### config.mk
export PLATFORM = asap7
export DESIGN_NAME = can_stuff_ctrl_flat
export DESIGN_NICKNAME = d
export VERILOG_FILES = /design/src/rtl/can_stuff_ctrl_if.sv /design/src/rtl/can_stuff_ctrl.sv /design/src/flat_wrapper.sv
export SDC_FILE = /design/constraint.sdc
export NUM_CORES = 1
export LEC_CHECK = 0
export BUFFER_PORTS_ARGS = -buffer_cell BUFx3_ASAP7_75t_R
export CAP_MARGIN = 0
export CORE_MARGIN = 2.5
export CORE_UTILIZATION = 60
export CORNER = TC
export CTS_CLUSTER_SIZE = 20
export DETAILED_ROUTE_END_ITERATION = 10
export PLACE_DENSITY = 0.92
export SETUP_SLACK_MARGIN = 10.0
export SLEW_MARGIN = 20
export SYNTH_ARGS = -nofsm -noshare
export SYNTH_HDL_FRONTEND = slang
export SYNTH_SLANG_ARGS = --single-unit
### constraint.sdc
# times in ps, capacitances in fF
create_clock -name clk -period 440 [get_ports clk]
set_input_delay 88 -clock clk [delete_from_list [all_inputs] [get_ports clk]]
set_output_delay 88 -clock clk [all_outputs]
set_load 10 [all_outputs]
### src/rtl/can_stuff_ctrl_if.sv
// Sample-side and decoder-side signals of the CAN bit-stuffing sequencer.
// The sampler/checker side uses master; the sequencer itself uses slave.
interface can_stuff_ctrl_if;
  logic       SP;
  logic       RX;
  logic       STF_ERR;
  logic       F_STF;
  logic       STUFF_BIT;
  logic       BIT_VALID;
  logic       BIT_OUT;
  logic [6:0] BIT_IDX;
  logic       IDE_OUT;
  logic [3:0] DLC;
  logic       FRAME_OK;
  logic       ERR;
  logic       BUSY;

  modport master (
    output SP, RX, STF_ERR,
    input  F_STF, STUFF_BIT, BIT_VALID, BIT_OUT, BIT_IDX,
           IDE_OUT, DLC, FRAME_OK, ERR, BUSY
  );

  modport slave (
    input  SP, RX, STF_ERR,
    output F_STF, STUFF_BIT, BIT_VALID, BIT_OUT, BIT_IDX,
           IDE_OUT, DLC, FRAME_OK, ERR, BUSY
  );
endinterface

### src/rtl/can_stuff_ctrl.sv
// CAN frame sequencer for the destuffing path: tracks bus idle, SOF and field
// positions, removes stuff bits, and gates the stuff-error checker.
module can_stuff_ctrl #(
  parameter int IDLE_BITS = 11,
  parameter int TAIL_BITS = 10,
  parameter int ERR_HOLD  = 6
) (
  input logic             clk,
  input logic             reset,
  can_stuff_ctrl_if.slave bus
);
  localparam int CNT_MAX = (IDLE_BITS > TAIL_BITS)
                           ? ((IDLE_BITS > ERR_HOLD) ? IDLE_BITS : ERR_HOLD)
                           : ((TAIL_BITS > ERR_HOLD) ? TAIL_BITS : ERR_HOLD);
  localparam int CNT_W = (CNT_MAX > 1) ? $clog2(CNT_MAX) : 1;

  localparam logic [2:0] WAIT_IDLE = 3'd0;
  localparam logic [2:0] IDLE      = 3'd1;
  localparam logic [2:0] STUFFED   = 3'd2;
  localparam logic [2:0] TAIL      = 3'd3;
  localparam logic [2:0] ERROR     = 3'd4;

  logic [2:0]       state;
  logic [CNT_W-1:0] cnt;
  logic [6:0]       idx;
  logic [2:0]       run;
  logic             last;
  logic             crc_done;
  logic             rtr_q;
  logic             ide_q;
  logic [3:0]       dlc_q;
  logic             stuff_bit_q;
  logic             bit_valid_q;
  logic             bit_out_q;
  logic             frame_ok_q;
  logic             err_q;

  logic [6:0] idx_inc;
  logic [2:0] run_nxt;
  logic [6:0] crc_last;
  logic [6:0] dlc_base;
  logic [6:0] dlc_off;
  logic       in_dlc;

  function automatic logic [6:0] sat_inc(input logic [6:0] v);
    return (v == 7'd127) ? v : v + 7'd1;
  endfunction

  // Index of the final CRC bit, from the header fields latched so far.
  function automatic logic [6:0] crc_last_idx(input logic ide, input logic rtr,
                                              input logic [3:0] dlc);
    logic [3:0] n;
    n = rtr ? 4'd0 : ((dlc > 4'd8) ? 4'd8 : dlc);
    return (ide ? 7'd53 : 7'd33) + {n, 3'b000};
  endfunction

  assign idx_inc  = sat_inc(idx);
  assign run_nxt  = (bus.RX == last) ? run + 3'd1 : 3'd1;
  assign crc_last = crc_last_idx(ide_q, rtr_q, dlc_q);
  assign dlc_base = ide_q ? 7'd35 : 7'd15;
  assign dlc_off  = idx_inc - dlc_base;
  assign in_dlc   = (dlc_off < 7'd4);

  always_ff @(posedge clk or negedge reset) begin
    if (!reset) begin
      state       <= WAIT_IDLE;
      cnt         <= '0;
      idx         <= '0;
      run         <= '0;
      last        <= 1'b0;
      crc_done    <= 1'b0;
      rtr_q       <= 1'b0;
      ide_q       <= 1'b0;
      dlc_q       <= '0;
      stuff_bit_q <= 1'b0;
      bit_valid_q <= 1'b0;
      bit_out_q   <= 1'b0;
      frame_ok_q  <= 1'b0;
      err_q       <= 1'b0;
    end else begin
      stuff_bit_q <= 1'b0;
      bit_valid_q <= 1'b0;
      frame_ok_q  <= 1'b0;
      err_q       <= 1'b0;
      // An external stuff error wins over, and swallows, a coincident sample.
      if (state == STUFFED && bus.STF_ERR) begin
        state    <= ERROR;
        cnt      <= '0;
        crc_done <= 1'b0;
        err_q    <= 1'b1;
      end else if (bus.SP) begin
        case (state)
          WAIT_IDLE: begin
            if (!bus.RX) begin
              cnt <= '0;
            end else if (cnt == CNT_W'(IDLE_BITS - 1)) begin
              state <= IDLE;
              cnt   <= '0;
            end else begin
              cnt <= cnt + CNT_W'(1);
            end
          end
          IDLE: begin
            if (!bus.RX) begin
              state       <= STUFFED;
              idx         <= '0;
              run         <= 3'd1;
              last        <= 1'b0;
              crc_done    <= 1'b0;
              bit_valid_q <= 1'b1;
              bit_out_q   <= 1'b0;
            end
          end
          STUFFED: begin
            if (run == 3'd5) begin
              if (bus.RX != last) begin
                stuff_bit_q <= 1'b1;
                run         <= 3'd1;
                last        <= bus.RX;
                if (crc_done) begin
                  state    <= TAIL;
                  cnt      <= '0;
                  crc_done <= 1'b0;
                end
              end else begin
                state    <= ERROR;
                cnt      <= '0;
                crc_done <= 1'b0;
                err_q    <= 1'b1;
              end
            end else begin
              run         <= run_nxt;
              last        <= bus.RX;
              idx         <= idx_inc;
              bit_valid_q <= 1'b1;
              bit_out_q   <= bus.RX;
              // Index 12 is SRR in extended frames; RTR is overwritten at 32.
              if (idx_inc == 7'd12) rtr_q <= bus.RX;
              if (idx_inc == 7'd13) ide_q <= bus.RX;
              if (ide_q && idx_inc == 7'd32) rtr_q <= bus.RX;
              if (in_dlc) dlc_q[~dlc_off[1:0]] <= bus.RX;
              if (idx_inc == crc_last) begin
                if (run_nxt == 3'd5) begin
                  crc_done <= 1'b1;
                end else begin
                  state <= TAIL;
                  cnt   <= '0;
                end
              end
            end
          end
          TAIL: begin
            idx         <= idx_inc;
            bit_valid_q <= 1'b1;
            bit_out_q   <= bus.RX;
            if (cnt == CNT_W'(TAIL_BITS - 1)) begin
              frame_ok_q <= 1'b1;
              state      <= IDLE;
              cnt        <= '0;
            end else begin
              cnt <= cnt + CNT_W'(1);
            end
          end
          ERROR: begin
            if (cnt == CNT_W'(ERR_HOLD - 1)) begin
              state <= WAIT_IDLE;
              cnt   <= '0;
            end else begin
              cnt <= cnt + CNT_W'(1);
            end
          end
          default: begin
            state <= WAIT_IDLE;
            cnt   <= '0;
          end
        endcase
      end
    end
  end

  assign bus.F_STF     = (state == STUFFED);
  assign bus.BUSY      = (state == STUFFED) || (state == TAIL) || (state == ERROR);
  assign bus.STUFF_BIT = stuff_bit_q;
  assign bus.BIT_VALID = bit_valid_q;
  assign bus.BIT_OUT   = bit_out_q;
  assign bus.BIT_IDX   = idx;
  assign bus.IDE_OUT   = ide_q;
  assign bus.DLC       = dlc_q;
  assign bus.FRAME_OK  = frame_ok_q;
  assign bus.ERR       = err_q;
endmodule

### src/flat_wrapper.sv
// flat-port wrapper written by rule: the top's interface ports become plain ports
module can_stuff_ctrl_flat 
#(
  parameter int IDLE_BITS = 11,
  parameter int TAIL_BITS = 10,
  parameter int ERR_HOLD  = 6
)
  (clk, reset, bus_SP, bus_RX, bus_STF_ERR, bus_F_STF, bus_STUFF_BIT, bus_BIT_VALID, bus_BIT_OUT, bus_BIT_IDX, bus_IDE_OUT, bus_DLC, bus_FRAME_OK, bus_ERR, bus_BUSY);
  can_stuff_ctrl_if bus_i ();
  input logic clk;
  input logic reset;
  input wire logic [$bits(bus_i.SP)-1:0] bus_SP;
  input wire logic [$bits(bus_i.RX)-1:0] bus_RX;
  input wire logic [$bits(bus_i.STF_ERR)-1:0] bus_STF_ERR;
  output wire logic [$bits(bus_i.F_STF)-1:0] bus_F_STF;
  output wire logic [$bits(bus_i.STUFF_BIT)-1:0] bus_STUFF_BIT;
  output wire logic [$bits(bus_i.BIT_VALID)-1:0] bus_BIT_VALID;
  output wire logic [$bits(bus_i.BIT_OUT)-1:0] bus_BIT_OUT;
  output wire logic [$bits(bus_i.BIT_IDX)-1:0] bus_BIT_IDX;
  output wire logic [$bits(bus_i.IDE_OUT)-1:0] bus_IDE_OUT;
  output wire logic [$bits(bus_i.DLC)-1:0] bus_DLC;
  output wire logic [$bits(bus_i.FRAME_OK)-1:0] bus_FRAME_OK;
  output wire logic [$bits(bus_i.ERR)-1:0] bus_ERR;
  output wire logic [$bits(bus_i.BUSY)-1:0] bus_BUSY;
  assign bus_i.SP = bus_SP;
  assign bus_i.RX = bus_RX;
  assign bus_i.STF_ERR = bus_STF_ERR;
  assign bus_F_STF = bus_i.F_STF;
  assign bus_STUFF_BIT = bus_i.STUFF_BIT;
  assign bus_BIT_VALID = bus_i.BIT_VALID;
  assign bus_BIT_OUT = bus_i.BIT_OUT;
  assign bus_BIT_IDX = bus_i.BIT_IDX;
  assign bus_IDE_OUT = bus_i.IDE_OUT;
  assign bus_DLC = bus_i.DLC;
  assign bus_FRAME_OK = bus_i.FRAME_OK;
  assign bus_ERR = bus_i.ERR;
  assign bus_BUSY = bus_i.BUSY;
  can_stuff_ctrl #(.IDLE_BITS(IDLE_BITS), .TAIL_BITS(TAIL_BITS), .ERR_HOLD(ERR_HOLD)) u_core (.clk(clk), .reset(reset), .bus(bus_i));
endmodule
Word-level counts from Yosys, hierarchy flattened. Index checks and enable logic that the tools add are counted.

Register bits: 30. Bits in latches: 0. Memory bits (writable): 0. Bits in read-only memories: 0. Input port bits: 5. Output and inout bits: 19. Logic and storage cells: 148. Memories: 0.

Add/sub/neg operators: 5. Multiply operators: 0. Div/mod/pow operators: 0. $lt $le $gt $ge: 4. Equal/unequal tests: 29. Shift-type cells: 0. Mux-type cells: 74. Bitwise operators: 3. Reduce and logical (&&, ||, !) cells: 19.

Operator list (number): $mux 4 (13); $mux 3 (16); $reduce_and 5->1 (7); $mux 1 (30); $mux 7 (3); $pmux 7 s3 (1); $pmux 4 s5 (1); $pmux 3 s5 (1); $eq 7x4->1 const B (2); $eq 3x3->1 const B (3); $ne 3x1->1 const B (3); $reduce_and 9->1 (1); $eq 4x4->1 const B (2); $ne 4x1->1 const B (2); $add 7x1->7 const B (1); $add 7x7->7 (1); $eq 7x6->1 const B (1); $eq 7x7->1 (1); $eq 7x7->1 const B (1); $lt 7x3->1 const B (1); $sub 7x7->7 (1); $eq 3x2->1 const B (2); $mux 6 (1); $ne 3x2->1 const B (2); 27 further kinds (37).

Longest topological paths before layout. Gate-level depths: netlist of the first run.

Depth after elaboration: 10. Mapped depth: 10. Mapped depth without buffers: 7.

Worst setup path after synthesis of the first run. OpenSTA, ideal clock, no wires.

Path kind: register to register. From: reg u_core.idx[3] (netlist: u_core.bus.BIT_IDX[3]). To: reg u_core.cnt[0]. Setup time: 28.3 ps. Arrival: 338.9 ps. Data required time: 411.7 ps. Path slack: 72.8 ps. Stages on the path, launching flop included: 8. Buffers on the path: 0. Clock period less this slack: 367.2 ps. Cell sequence: DFFASRHQNx1 INVx1 XNOR2x2 AO32x1 AO221x1 OA31x2 OR3x1 OAI21x1.

Cells in the longest elaborated chain, start to end: 5. Elaborated cells between the ends (all ways): 6. Those cells by class: add/sub (1); eq/ne (3); mux (1); reduce/logical (1).

RTL lines: start: declaration (RTL line can_stuff_ctrl.sv:25) `logic [6:0] idx;`; start signal: assignment (RTL line can_stuff_ctrl.sv:134) `idx <= idx_inc;`; start signal: assignment (RTL line can_stuff_ctrl.sv:153) `idx <= idx_inc;`; $add 7x1->7 or $eq 7x7->1 (tied branches) (RTL line can_stuff_ctrl.sv:46) `return (v == 7'd127) ? v : v + 7'd1;`; $mux 7 (*) (RTL line can_stuff_ctrl.sv:46); $eq 7x7->1 (*) (RTL line can_stuff_ctrl.sv:142) `if (idx_inc == crc_last) begin`; $ne 4x1->1 (no line) (*); $reduce_and 5->1 (no line) (*); end signal: assignment (RTL line can_stuff_ctrl.sv:100) `cnt <= cnt + CNT_W'(1);`; end signal: assignment (RTL line can_stuff_ctrl.sv:161) `cnt <= cnt + CNT_W'(1);`; end signal: assignment (RTL line can_stuff_ctrl.sv:169) `cnt <= cnt + CNT_W'(1);`; end: declaration (RTL line can_stuff_ctrl.sv:24) `logic [CNT_W-1:0] cnt;`.

Every way passes the cells marked *; elsewhere a longest branch is shown, timed or not. A chain may end at the register's enable or synchronous reset.

Worst setup path after layout of the first run.
From: reg u_core.state[2]. To: out bus_F_STF.

Cells in the longest elaborated chain, start to end: 1.

RTL lines: start: declaration (RTL line can_stuff_ctrl.sv:23) `logic [2:0] state;`; start signal: assignment (RTL line can_stuff_ctrl.sv:66) `state <= WAIT_IDLE;`; start signal: assignment (RTL line can_stuff_ctrl.sv:87) `state <= ERROR;`; start signal: assignment (RTL line can_stuff_ctrl.sv:97) `state <= IDLE;`; $eq 3x2->1 (RTL line can_stuff_ctrl.sv:181) `assign bus.F_STF = (state == STUFFED);`; end: declaration (RTL line flat_wrapper.sv:15) `output wire logic [$bits(bus_i.F_STF)-1:0] bus_F_STF;`.

No other way between the ends.

==> impl_metrics.json, run 1 <==
{
  "dp_slack_ps": 69.5,
  "fill_cells": 290,
  "tns_ps": 0,
  "routedWlPerCell_microns": 1.92,
  "multi_input_area_sq_um": 20.0,
  "finalNetCount": 321,
  "first_pass_iters": 3,
  "cts_max_path_buffers": 2,
  "synth.avg_cell_area_sq_um": 0.129,
  "rr_worst_depth": 7,
  "fin_skew_ps": 4.66,
  "ys_types": 43,
  "max_cap_violations": 0,
  "clk_latency_ps": 51,
  "final_util": 0.713,
  "dieArea_sq_um": 158,
  "p_per_area_mw_per_mm2": 11200,
  "synth_comb_area_leader": "simple AND/OR/NAND/NOR gates",
  "core.rowCount": 27,
  "yosys.area_share.simple": 0.290,
  "grt_max_degree": 31,
  "hold_viol": 0,
  "first_iter_violations": 80,
  "layout_common_cells": "INVx1, DFFASRHQNx1, TIEHIx1",
  "crit_type": "reg -> out",
  "via_per_inst": 7.38,
  "synth_xor_area_frac": 0.0186,
  "grt_pass1_wl_microns": 1170,
  "cts_setup_buffers": 0,
  "rr_endpoint": "u_core.cnt[1]",
  "peakVddDrop_v": 0.00261,
  "cts-hold-fix-buffers": 0,
  "cts_tree": "built",
  "holdWs_ps": 42.9,
  "drive_gt1_frac": 0.278,
  "coreArea_sq_um": 54.7,
  "layout_commonest_cell": "INVx1",
  "r2r_start": "u_core.bus.BIT_IDX[1]",
  "leakagePower_nw": 30.1,
  "critPathCaptureType": "primary output",
  "power_mw": 0.437,
  "max_slew_margin": 0.685,
  "io_buffers": 23,
  "dp_hpwl_microns": 557,
  "grt_overflow": 0,
  "io_pins": 24,
  "numClockSinks": 30,
  "min_period_ps": 386,
  "drc": 0,
  "clock-root-buffer": "BUFx2",
  "postPlaceCellArea_sq_um": 38.2,
  "yosys.area.top_type": "DFFASRHQNx1",
  "synth_compound_area_frac": 0.272,
  "critPathLaunchType": "register",
  "synthTopCellsByArea": "DFFASRHQNx1, AO21x1, INVx1",
  "cp.arrival_ps": 298,
  "yosys.area.top_type_share": 0.330,
  "fp.dieW_microns": 12.6,
  "syn2layout_area_growth_pct": 13.3,
  "cts_resized": 0,
  "place_inst": 363,
  "place.gp.congestion": 0.589,
  "setup_viol": 0,
  "final_cell_area_sq_um": 39.0,
  "hp-class": "in -> async",
  "synthAdderAreaFrac": 0,
  "drt_wl_total_microns": 713,
  "initial_utilization": 0.629,
  "seqCellArea_sq_um": 11.4,
  "path_max_fanout": 9,
  "synthesis.instances": 268,
  "path_clk_slew_ps": 28,
  "fin_ws_ps": 53.9,
  "antenna_left": 0,
  "synth.yosys.warnings": 1,
  "grt_setup_unrepaired": "no",
  "antenna_cells": 0,
  "vias": 2737,
  "synth_area_sq_um": 34.4,
  "numCtsBuffers": 5,
  "min_period_over_period": 0.877,
  "fp.dieH_microns": 12.6,
  "cp.required_ps": 352,
  "htreeDepth": 2,
  "track_usage": 0.0534,
  "maxSlewViolCount": 0,
  "rrSetupSlack_ps": 62,
  "ys_seq_area_frac": 0.330,
  "status": "finished, final reports clean",
  "synth-seq-cells": 30,
  "tightest_slew_ps": 101,
  "fmax_mhz": 2590,
  "final_cells": 371,
  "grt_pass1_vias": 2477
}
## state kept, by name, summed over array words and instances, names as in the netlist, 3 cells and up
signal / cells
u_core.bus.BIT_IDX: 7
u_core.bus.DLC: 4
u_core.cnt: 4
u_core.run: 3
u_core.state: 3
## cell families after synthesis
group	count (synthesis)
AOI/OAI and AO/OA	79
xor gates and xnor gates	4
buffers and inverters	52
DFF	30
other	1
and+or+nand+nor	102
## Yosys cell counts (all sizes together)
cell type	number
AND2	7
AND3	12
AND4	14
AND5	4
AO21	24
AO211	1
AO221	3
AO222	1
AO31	1
AO32	2
AOI21	8
AOI211	3
AOI221	1
BUF	14
DFFASRHQN	30
INV	38
NAND2	17
NAND3	3
NOR2	12
NOR3	3
OA21	15
OA211	6
OA22	2
OA221	1
OA31	2
OAI21	8
OAI22	1
OR2	8
OR3	15
OR4	5
OR5	2
TIEHI	1
XNOR2	4
## layout make-up
| type | instances | area share |
|---|---|---|
| sequential | 30 | 0.291 |
| multi-input combinational | 185 | 0.512 |
| tie | 30 | 0.0336 |
| tap | 54 | 0.0403 |
| timing repair buffer | 26 | 0.0583 |
| clock buffer | 8 | 0.0209 |
| inverter | 38 | 0.0433 |
## power by group
| part | switching [mW] | internal, mW | leakage (nW) |
|---|---|---|---|
| Combinational | 0.159 | 0.102 | 24.5 |
| Sequential | 0.0285 | 0.0880 | 4.72 |
| Clock | 0.0279 | 0.0308 | 0.955 |
| Total | 0.215 | 0.221 | 30.1 |
## routing by layer
metal	track usage	routed length, microns	up-vias
M3	0.117	379	171
M4	0.0152	63	27
M1	-	-	1017
M6	0	0	0
M5	0.0115	20	0
M2	0.112	249	1522
M7	0	0	-
## worst max-delay path: stages, from the launching register on
cell and delay [ps]:
DFFASRHQNx1 93, INVx1 34, OR3x1 52, INVx2 28
BUFx3 37
## how the worst max path moves through the flow
stage | cells past startpoint | to | from | slack, ps
2_1_floorplan | 7 | u_core.cnt[0] | u_core.bus.BIT_IDX[3] | 73
3_3_place_gp | 7 | u_core.bus.DLC[0] | u_core.bus.BIT_IDX[1] | 73
3_5_place_dp | 7 | u_core.bus.DLC[0] | u_core.bus.BIT_IDX[1] | 70
4_1_cts | 4 | bus_F_STF | u_core.state[2] | 59
5_1_grt | 4 | bus_F_STF | u_core.state[2] | 48
6_report | 4 | bus_F_STF | u_core.state[2] | 54
Note: power is estimated with default switching activity, not from simulation.
==> run 2: changes to the inputs <==
--- a/config.mk
+++ b/config.mk
@@ -15,4 +15,5 @@
 export PLACE_DENSITY = 0.92
 export SETUP_SLACK_MARGIN = 10.0
+export SKIP_CTS_REPAIR_TIMING = 1
 export SLEW_MARGIN = 20
 export SYNTH_ARGS = -nofsm -noshare
==> constraint.sdc (replaced) <==
# times in ps, capacitances in fF
create_clock -name clk -period 440 [get_ports clk]
set_input_delay 44 -clock clk [delete_from_list [all_inputs] [get_ports clk]]
set_output_delay 44 -clock clk [all_outputs]
set_load 10 [all_outputs]
==> impl_metrics.json, run 2 (synthesis gave the netlist of run 1 again) <==
{
  "critPathLaunchType": "register",
  "holdWs_ps": 13.8,
  "crit_type": "reg -> reg",
  "maxSlewViolCount": 0,
  "routedWlPerCell_microns": 1.91,
  "antenna_left": 0,
  "io_buffers": 23,
  "hp-class": "in -> async",
  "max_cap_violations": 0,
  "first_iter_violations": 83,
  "cp.arrival_ps": 411,
  "track_usage": 0.0534,
  "numClockSinks": 30,
  "cp.required_ps": 473,
  "max_slew_margin": 0.689,
  "final_util": 0.715,
  "finalNetCount": 322,
  "seqPwrFrac": 0.267,
  "critPathMaxStageDelay_ps": 89,
  "layout_common_cells": "INVx1, DFFASRHQNx1, TIEHIx1",
  "tns_ps": 0,
  "antenna_cells": 0,
  "grt_max_degree": 31,
  "p_sw_frac": 0.493,
  "io_pins": 24,
  "pwr-share-comb": 0.599,
  "fp.dieW_microns": 12.6,
  "layout_commonest_cell": "INVx1",
  "largest_reg_flops": 7,
  "peakVddDrop_v": 0.00260,
  "drc": 0,
  "coreArea_sq_um": 54.7,
  "min_period_over_period": 0.859,
  "via_per_inst": 7.38,
  "first_pass_iters": 4,
  "p_int_mw": 0.221,
  "status": "finished, final reports clean",
  "grt_overflow": 0,
  "dp_hpwl_microns": 557,
  "power_mw": 0.436,
  "syn2layout_area_growth_pct": 13.5,
  "cts_max_path_buffers": 2,
  "drive_gt1_frac": 0.280,
  "cp_cell_sequence": "OR5x1 -> OR2x6 -> AO32x1 -> AO221x1 -> OA31x2 -> NOR2x2 -> AO221x2",
  "grt_setup_unrepaired": "no",
  "place.gp.congestion": 0.589,
  "vias": 2745,
  "cts_tree": "built",
  "tightest_slew_ps": 99.7,
  "drt_wl_total_microns": 710,
  "power_switching_mw": 0.215,
  "setup_viol": 0,
  "fp.dieH_microns": 12.6,
  "path_max_fanout": 8,
  "leakagePower_nw": 30.2,
  "grt_pass1_wl_microns": 1170,
  "path_clk_slew_ps": 31,
  "dieArea_sq_um": 158,
  "clock-root-buffer": "BUFx2",
  "htreeDepth": 2,
  "critPathCaptureType": "register",
  "slowest_stage": "DFFASRHQNx1",
  "fmax_mhz": 2650,
  "hold_viol": 0,
  "min_period_ps": 378,
  "core.rowCount": 27,
  "postPlaceCellArea_sq_um": 38.2,
  "grt_pass1_vias": 2477,
  "numCtsBuffers": 5,
  "initial_utilization": 0.629,
  "fin_skew_ps": 4.55,
  "final_cell_area_sq_um": 39.1,
  "p_per_area_mw_per_mm2": 11200,
  "clk_latency_ps": 51,
  "pwr-share-clk": 0.135
}
run 2: cell types whose count changed in the layout (fill, tap and decap cells not counted):
cell   change
BUFx2      +1
run 2: path summary, 6_finish.rpt:
path                       slack, ps  cells after the start                   from                    end
setup / recovery                  62                      7  u_core.bus.BIT_IDX[1]          u_core.cnt[1]
hold / removal                    14                      2                  reset          u_core.cnt[2]
setup reg to reg                  62                      7  u_core.bus.BIT_IDX[1]          u_core.cnt[1]
hold reg to reg                   56                      1     u_core.bus.BIT_OUT     u_core.bus.BIT_OUT
max in group asynchronous        398                      2                  reset  u_core.bus.BIT_IDX[1]
min in group clk                  20                      2                 bus_SP   u_core.bus.STUFF_BIT
run 2: through the flow:
stage | instances | setup slack (ps)
after floorplan | 297 | 72.8
after global placement | 363 | 73.2
after detailed placement | 363 | 69.5
after CTS | 371 | 64.1
after global routing | 372 | 55.0
final | 372 | 62.2
run 2: layout make-up:
cell class	count	area, sq um
Clock buffer	8	0.816
Tap cell	54	1.57
Tie cell	30	1.31
Inverter	38	1.69
Multi-Input combinational cell	185	20.0
Timing Repair Buffer	27	2.35
Sequential cell	30	11.4
Fill cell	293	15.6
run 2: power by group through the flow:
stage | logic [mW] | registers [mW] | clock network [mW]
finish | 0.261 | 0.116 | 0.0587
global route | 0.272 | 0.118 | 0.0610
CTS | 0.261 | 0.116 | 0.0589
detailed placement | 0.260 | 0.118 | 0
global placement | 0.257 | 0.117 | 0
floorplan | 0.232 | 0.107 | 0
run 2: worst max-delay path: cells and delay by family, from the launching register on:
kind / cells / cell delay [ps]
AND/OR/NAND/NOR: 3 / 135
flip-flops: 1 / 89
AO/OA/AOI/OAI: 4 / 135
run 2: metal layers:
layer / global-route usage / part of all wire / routed length (microns) / vias up
M7: 0 / 0 / 0 / -
M6: 0 / 0 / 0 / 0
M5: 0.0115 / 0.027 / 19 / 2
M4: 0.0152 / 0.093 / 66 / 23
M3: 0.117 / 0.53 / 377 / 178
M2: 0.112 / 0.35 / 246 / 1523
M1: - / - / - / 1019
==> run 3: changes to the inputs <==
Settings changed: CORE_UTILIZATION 60 to 45, PLACE_DENSITY 0.92 to 0.75.
==> impl_metrics.json, run 3 (synthesis gave the netlist of run 1 again) <==
{
  "tns_ps": 0,
  "fill_cells": 395,
  "largest_reg_flops": 7,
  "initial_utilization": 0.473,
  "grt_setup_unrepaired": "no",
  "min_period_over_period": 0.859,
  "grt_max_degree": 31,
  "p_per_area_mw_per_mm2": 11100,
  "cp_cell_sequence": "OR5x1 -> OR3x1 -> AND4x1 -> OA221x2 -> OA211x2 -> NAND2x1 -> OA21x2",
  "drc": 0,
  "maxSlewViolCount": 0,
  "dp_hpwl_microns": 548,
  "peakVddDrop_v": 0.00172,
  "slowest_stage": "DFFASRHQNx1",
  "place.gp.congestion": 0.562,
  "first_iter_violations": 57,
  "grt_pass1_vias": 2433,
  "max_cap_violations": 0,
  "vias": 2680,
  "finalNetCount": 322,
  "syn2layout_area_growth_pct": 14.2,
  "dieArea_sq_um": 189,
  "core.rowCount": 31,
  "cts_max_path_buffers": 2,
  "numClockSinks": 30,
  "layout_common_cells": "INVx1, DFFASRHQNx1, TIEHIx1",
  "fp.dieW_microns": 13.7,
  "crit_type": "reg -> reg",
  "cp.required_ps": 474,
  "critPathCaptureType": "register",
  "holdWs_ps": 13.1,
  "max_slew_margin": 0.690,
  "drive_gt1_frac": 0.280,
  "drt_wl_total_microns": 707,
  "fin_skew_ps": 4.59,
  "io_buffers": 23,
  "setup_viol": 0,
  "routedWlPerCell_microns": 1.86,
  "clock-root-buffer": "BUFx2",
  "via_per_inst": 7.05,
  "final_cells": 380,
  "path_clk_slew_ps": 31,
  "antenna_cells": 0,
  "numCtsBuffers": 5,
  "final_util": 0.541,
  "dp_slack_ps": 71.3,
  "leakagePower_nw": 30.2,
  "cp.arrival_ps": 412,
  "grt_pass1_wl_microns": 1160,
  "fin_ws_ps": 62.1,
  "io_pins": 24,
  "status": "finished, final reports clean",
  "htreeDepth": 2,
  "critPathLaunchType": "register",
  "fp.dieH_microns": 13.7,
  "hold_viol": 0,
  "path_max_fanout": 8,
  "hp-class": "in -> async",
  "antenna_left": 0,
  "layout_commonest_cell": "INVx1",
  "coreArea_sq_um": 72.8,
  "place_inst": 371,
  "cts_tree": "built",
  "min_period_ps": 378,
  "fmax_mhz": 2650,
  "tightest_slew_ps": 99.2,
  "clk_latency_ps": 50,
  "track_usage": 0.0450,
  "critPathMaxStageDelay_ps": 89,
  "first_pass_iters": 4,
  "grt_overflow": 0
}
==> run 3: cell counts in the layout (fill, tap and decap cells not counted) <==
Identical to the previous run, type by type.
==> run 3: layout make-up <==
type,count,area (sq um),share of cell area
multi-input cells,185,20.0,0.508
inverters,38,1.69,0.0430
well taps,62,1.81,0.0460
clock buffers,8,0.816,0.0208
flip-flops and latches,30,11.4,0.289
repair buffers,27,2.35,0.0597
tie cells,30,1.31,0.0334
==> run 3: final timing paths <==
path	startpoint	to	slack, ps	cells after the start
max	u_core.bus.BIT_IDX[4]	u_core.bus.DLC[0]	62	7
min	reset	u_core.state[2]	13	2
min in group clk	bus_SP	u_core.bus.STUFF_BIT	19	2
max reg2reg	u_core.bus.BIT_IDX[4]	u_core.bus.DLC[0]	62	7
max in group asynchronous	reset	u_core.bus.BIT_IDX[2]	397	2
min reg2reg	u_core.bus.BIT_OUT	u_core.bus.BIT_OUT	55	1
==> run 3: power by group <==
group | total, mW | switching [mW] | internal, mW
sequential | 0.114 | 0.0263 | 0.0880
combinational | 0.263 | 0.161 | 0.102
clock | 0.0584 | 0.0276 | 0.0308
total | 0.436 | 0.215 | 0.221
==> run 3: layer usage <==
layer  vias up  track usage  wire length [microns]
M1        1019            -                      -
M2        1491       0.0981                    262
M3         144       0.0943                    366
M4          26       0.0126                     59
M5           0       0.0111                     18
M6           0            0                      0
M7           -            0                      0
==> run 3: metrics by stage <==
stage | power (mW) | area (sq um)
global route | 0.453 | 39.3
global placement | 0.377 | 38.4
finish | 0.436 | 39.3
floorplan | 0.339 | 35.7
CTS | 0.436 | 39.3
detailed placement | 0.378 | 38.4
==> run 3: critical path, delay by kind of cell (launching register included) <==
| kind | cells | cell delay [ps] |
|---|---|---|
| AO/OA/AOI/OAI | 3 | 110 |
| flip-flops | 1 | 89 |
| AND/OR/NAND/NOR | 4 | 161 |
